==> src/rtl/service_arbiter.sv <==
// Mode controller for the alarm clock: debounces buttons, picks the service that owns
// buttons and display, and sequences alarm ring -> mini-game -> dismissal.
module service_arbiter #(
  parameter int DEB_CYCLES = 4,
  parameter int DEB_W      = 20
) (
  input  logic       clk_osc,
  input  logic       rst_n,
  input  logic [4:0] push_raw,
  input  logic [3:0] svc_sw,
  input  logic       alarm_match,
  input  logic       game_win,
  input  logic       game_fail,
  output logic [4:0] push_time,
  output logic [4:0] push_alarm,
  output logic [4:0] push_sw,
  output logic [4:0] push_game,
  output logic       game_start,
  output logic [2:0] disp_sel,
  output logic       ringing
);

  typedef enum logic [2:0] {
    CLOCK  = 3'd0,
    TSET   = 3'd1,
    ASET   = 3'd2,
    SWATCH = 3'd3,
    RING   = 3'd4,
    GAME   = 3'd5
  } state_t;

  localparam logic [DEB_W-1:0] DEB_LAST = DEB_W'(DEB_CYCLES - 1);

  logic [4:0]       push_p0, push_p1;
  logic [3:0]       sw_p0, sw_p1;
  logic             match_p0, match_prev;
  logic [DEB_W-1:0] deb_cnt [5];
  logic [4:0]       deb_lvl;
  logic [4:0]       pulse_p2;
  logic             ring_rise;

  state_t     state, next;
  logic [4:0] time_d, alarm_d, sw_d, game_d;
  logic       start_d, ring_d;

  // Input synchronisers; the alarm edge flops reset high so a match already
  // present when reset releases is not seen as a rising edge.
  always_ff @(posedge clk_osc or negedge rst_n) begin
    if (!rst_n) begin
      push_p0    <= '0;
      push_p1    <= '0;
      sw_p0      <= '0;
      sw_p1      <= '0;
      match_p0   <= 1'b1;
      match_prev <= 1'b1;
    end else begin
      push_p0    <= push_raw;
      push_p1    <= push_p0;
      sw_p0      <= svc_sw;
      sw_p1      <= sw_p0;
      match_p0   <= alarm_match;
      match_prev <= match_p0;
    end
  end

  // Debounce: level flips after DEB_CYCLES consecutive differing samples
  always_ff @(posedge clk_osc or negedge rst_n) begin
    if (!rst_n) begin
      for (int i = 0; i < 5; i++) deb_cnt[i] <= '0;
      deb_lvl  <= '0;
      pulse_p2 <= '0;
    end else begin
      for (int i = 0; i < 5; i++) begin
        pulse_p2[i] <= 1'b0;
        if (push_p1[i] == deb_lvl[i]) begin
          deb_cnt[i] <= '0;
        end else if (deb_cnt[i] == DEB_LAST) begin
          deb_cnt[i]  <= '0;
          deb_lvl[i]  <= push_p1[i];
          pulse_p2[i] <= push_p1[i];
        end else begin
          deb_cnt[i] <= deb_cnt[i] + 1'b1;
        end
      end
    end
  end

  assign ring_rise = match_p0 & ~match_prev & sw_p1[0];

  always_ff @(posedge clk_osc or negedge rst_n) begin
    if (!rst_n) state <= CLOCK;
    else        state <= next;
  end

  always_comb begin
    next = state;
    case (state)
      CLOCK, TSET, ASET, SWATCH: begin
        if (ring_rise)      next = RING;
        else if (sw_p1[3])  next = TSET;
        else if (sw_p1[2])  next = ASET;
        else if (sw_p1[1])  next = SWATCH;
        else                next = CLOCK;
      end
      RING: begin
        if (!sw_p1[0])        next = CLOCK;
        else if (pulse_p2[4]) next = GAME;
      end
      GAME: begin
        if (!sw_p1[0])      next = CLOCK;
        else if (game_win)  next = CLOCK;
        else if (game_fail) next = RING;
      end
      default: next = CLOCK;
    endcase
  end

  // Pulses follow the current state, so a press coinciding with a change lands on the old bus
  always_comb begin
    time_d  = '0;
    alarm_d = '0;
    sw_d    = '0;
    game_d  = '0;
    case (state)
      TSET:    time_d  = pulse_p2;
      ASET:    alarm_d = pulse_p2;
      SWATCH:  sw_d    = pulse_p2;
      GAME:    game_d  = pulse_p2;
      default: ;
    endcase
    start_d = (state == RING) && (next == GAME);
    ring_d  = (next == RING) || (next == GAME);
  end

  always_ff @(posedge clk_osc or negedge rst_n) begin
    if (!rst_n) begin
      push_time  <= '0;
      push_alarm <= '0;
      push_sw    <= '0;
      push_game  <= '0;
      game_start <= 1'b0;
      disp_sel   <= 3'd0;
      ringing    <= 1'b0;
    end else begin
      push_time  <= time_d;
      push_alarm <= alarm_d;
      push_sw    <= sw_d;
      push_game  <= game_d;
      game_start <= start_d;
      disp_sel   <= next;
      ringing    <= ring_d;
    end
  end

endmodule

==> config.mk <==
export PLATFORM = asap7
export DESIGN_NAME = service_arbiter
export DESIGN_NICKNAME = d
export VERILOG_FILES = /design/src/rtl/service_arbiter.sv
export SDC_FILE = /design/constraint.sdc
export NUM_CORES = 1
export LEC_CHECK = 0
export BUFFER_PORTS_ARGS = -buffer_cell BUFx2_ASAP7_75t_R
export CAP_MARGIN = 20
export CORE_ASPECT_RATIO = 0.8
export CORE_UTILIZATION = 38
export CORNER = TC
export CTS_BUF_LIST = BUFx4_ASAP7_75t_R
export CTS_CLUSTER_DIAMETER = 15
export DETAILED_ROUTE_END_ITERATION = 7
export GPL_ROUTABILITY_DRIVEN = 0
export PLACE_DENSITY = 0.65
export SKIP_LAST_GASP = 1
export SLEW_MARGIN = 30
export SYNTH_ARGS = -nofsm -noshare
export SYNTH_HDL_FRONTEND = slang
export SYNTH_SLANG_ARGS = --single-unit
export TNS_END_PERCENT = 30
==> constraint.sdc <==
# times in ps, capacitances in fF
create_clock -name clk_osc -period 390 [get_ports clk_osc]
set_input_delay 58.5 -clock clk_osc [delete_from_list [all_inputs] [get_ports clk_osc]]
set_output_delay 58.5 -clock clk_osc [all_outputs]
set_load 10 [all_outputs]
==> impl_metrics.ini <==
[outcome]
status = complete, no violations

[route]
first_pass_iters = 3
vias = 6520
via_per_inst = 6.86
dr.first_iter.drc_count = 264
ant_nets = 0
drc = 0
wire_per_inst_um = 1.73
drt-total-wl_mm = 1.64

[power]
switching_share_pct = 39.8
intPower_uw = 517
vdd_drop_max_v = 0.00253
comb_power_share_pct = 23.1
power_frac_seq_pct = 43.8
p_leak_nw = 75.6
clock_power_share_pct = 33.1
p_switching_uw = 342
power.density_nw_per_um2 = 7240

[synthesis]
ys_types = 31
avgSynthCellArea_sq_um = 0.166
synth_top_cell_area_share_pct = 56.6
synth_warnings = 1
syn_area_sq_um = 103
synth_area_leader_cell = DFFASRHQNx1
ys_ff_latch = 154
netlist_instances = 621
ys_seq_area_share_pct = 56.6
synthTopCellsByArea = DFFASRHQNx1 (57%), OAI21x1 (5.4%), AND3x1 (4.4%), OR3x1 (4.0%), AND4x1 (3.6%)

[critical_path]
crit_fanout = 16
critPathLaunchType = flop
worstPathArrival_ps = 396
worstSetupPathType = flop to flop
end_kind = flop
r2r_cells = 4
r2r_start = deb_cnt[60]
crit_required_ps = 448
critPathLaunch = deb_cnt[60]

[clock_network]
cts.htree.levels = 4
cts_tree = built
clock-sinks = 154
postCtsSetupRepairBufs = 0
path_clk_slew_ps = 29
cts-root-buf = BUFx4
clockBufferDepth = 2
cts_buffers = 17
clk_latency_ps = 80

[timing]
skew_ps = 7.77
tns_ps = 0
hold_viol_final = 0
rsz0062_at_grt = no
setup_viol_count_final = 0
fmax_ghz = 2.96
fin_crit_sh_pct = 86.7
slew_headroom_pct = 55.6
worst_pin_slew_ps = 142
finalCriticalPeriod_ps = 338
fin_ws_ps = 51.8
maxSlewViolCount = 0

[floorplan]
die_h_um = 16.7
die_x_um = 20.4
initial_core_util_pct = 38.6
io_pins = 39
coreArea_sq_um = 268
die-area_sq_um = 342
placementRows = 54

[global_route]
grt_usage_pct = 6.05
grt_max_degree = 63
gr-total-overflow = 0
grt_pass1_wl_mm = 2.73
first_global_vias = 5678

[finish]
final_cell_mix = DFFASRHQNx1 (154), TIEHIx1 (154), BUFx2 (58)
antennaDiodeCount = 0
utilization_pct = 44.3
fill_cells = 1341
nNetsFinal = 843
drive_gt1_share_pct = 21.4
area_delta_synth_final_pct = 14.9

[placement]
portBuffers = 38
preCtsSetupSlack_ps = 56.6
dp_hpwl_mm = 1.13

[worst_hold_path]
hp-start = push_raw[0]
min_path_type = primary input to flop
hold-path-cell-count = 3

[run]
cap_violations = 0
==> power groups by stage <==
stage | clock network, mW | registers (mW) | logic (mW)
after floorplan | 0 | 0.381 | 0.179
after global placement | 0 | 0.385 | 0.195
after detailed placement | 0 | 0.386 | 0.195
after CTS | 0.291 | 0.377 | 0.199
after global routing | 0.305 | 0.379 | 0.210
final | 0.284 | 0.376 | 0.198
==> stage by stage <==
step	total power [mW]	instance area (sq um)	hold WS, ps	std cells
6_report	0.859	119	8.41	950
3_3_place_gp	0.580	114	47.0	897
5_1_grt	0.894	119	2.44	950
3_5_place_dp	0.581	114	46.9	897
2_1_floorplan	0.560	110	31.8	774
4_1_cts	0.866	119	7.39	950
==> cell type report <==
| type | instances | area [sq um] | area share [%] |
|---|---|---|---|
| Clock buffer | 19 | 1.94 | 1.63 |
| Clock inverter | 13 | 1.60 | 1.35 |
| Inverter | 48 | 2.10 | 1.77 |
| Multi-Input combinational cell | 392 | 39.9 | 33.7 |
| Sequential cell | 154 | 58.4 | 49.2 |
| Tap cell | 108 | 3.15 | 2.66 |
| Tie cell | 154 | 6.74 | 5.68 |
| Timing Repair Buffer | 62 | 4.77 | 4.02 |
==> routing by layer <==
layer	track usage (%)	routed length (um)	up-vias
M1	-	-	2450
M2	16.1	747	3792
M3	10.4	743	247
M4	2.13	120	31
M5	1.53	30	0
M6	0	0	0
M7	0	0	-
==> synth_stat cells (all sizes together) <==
| library cell | number |
|---|---|
| DFFASRHQN | 154 |
| AND3 | 59 |
| INV | 48 |
| OAI21 | 48 |
| OR3 | 47 |
| NAND2 | 38 |
| AND4 | 36 |
| OR4 | 34 |
| NOR2 | 27 |
| BUF | 26 |
| OA211 | 22 |
| AND2 | 17 |
| OR2 | 16 |
| XOR2 | 16 |
| AOI21 | 11 |
| OR5 | 5 |
| AO21 | 3 |
| NOR3 | 3 |
| OA21 | 3 |
| AND5 | 2 |
| AO31 | 1 |
| AO32 | 1 |
| AOI221 | 1 |
| OA31 | 1 |
| TIEHI | 1 |
| XNOR2 | 1 |
==> flip-flops by register name, indices dropped and copies added, names as in the netlist <==
name and cells:
deb_cnt 100, push_alarm 5, match_prev 1, push_game 5, disp_sel 3, pulse_p2 5, push_p1 5, sw_p1 4
game_start 1, match_p0 1, push_sw 5, deb_lvl 5, sw_p0 4, push_p0 5, push_time 5
==> logic make-up (layout without fill, tap and decap cells) <==
family / count (synthesis) / after routing / synth area share (%)
xor gates and xnor gates: 17 / 17 / 2.64
and+or+nand+nor: 284 / 284 / 25.6
buffers and inverters: 74 / 142 / 4.70
DFF: 154 / 154 / 56.6
AOI/OAI and AO/OA: 91 / 91 / 10.5
other: 1 / 154 / 0.0424
==> repair_timing <==
| item | 4_1_cts | 5_1_grt |
|---|---|---|
| endpoints found under the hold margin | 12 | 0 |
| gates resized for setup | 0 | 0 |
| hold buffers | 21 | 0 |
==> critical path, cell delays in order (launching register included) <==
cell	delay (ps)
DFFASRHQNx1	84
OR5x1	77
OR3x1	86
OR3x1	52
AOI21x1	15
==> final timing paths <==
kind	endpoint	slack, ps
max in group asynchronous	push_sw[1]	261
worst max register to register	deb_cnt[75]	52
worst min-delay path	push_p0[0]	8
worst max-delay path	deb_cnt[75]	52
min in group asynchronous	deb_cnt[38]	13
worst min register to register	push_p1[3]	40
Power figures use the tool's default switching activity.
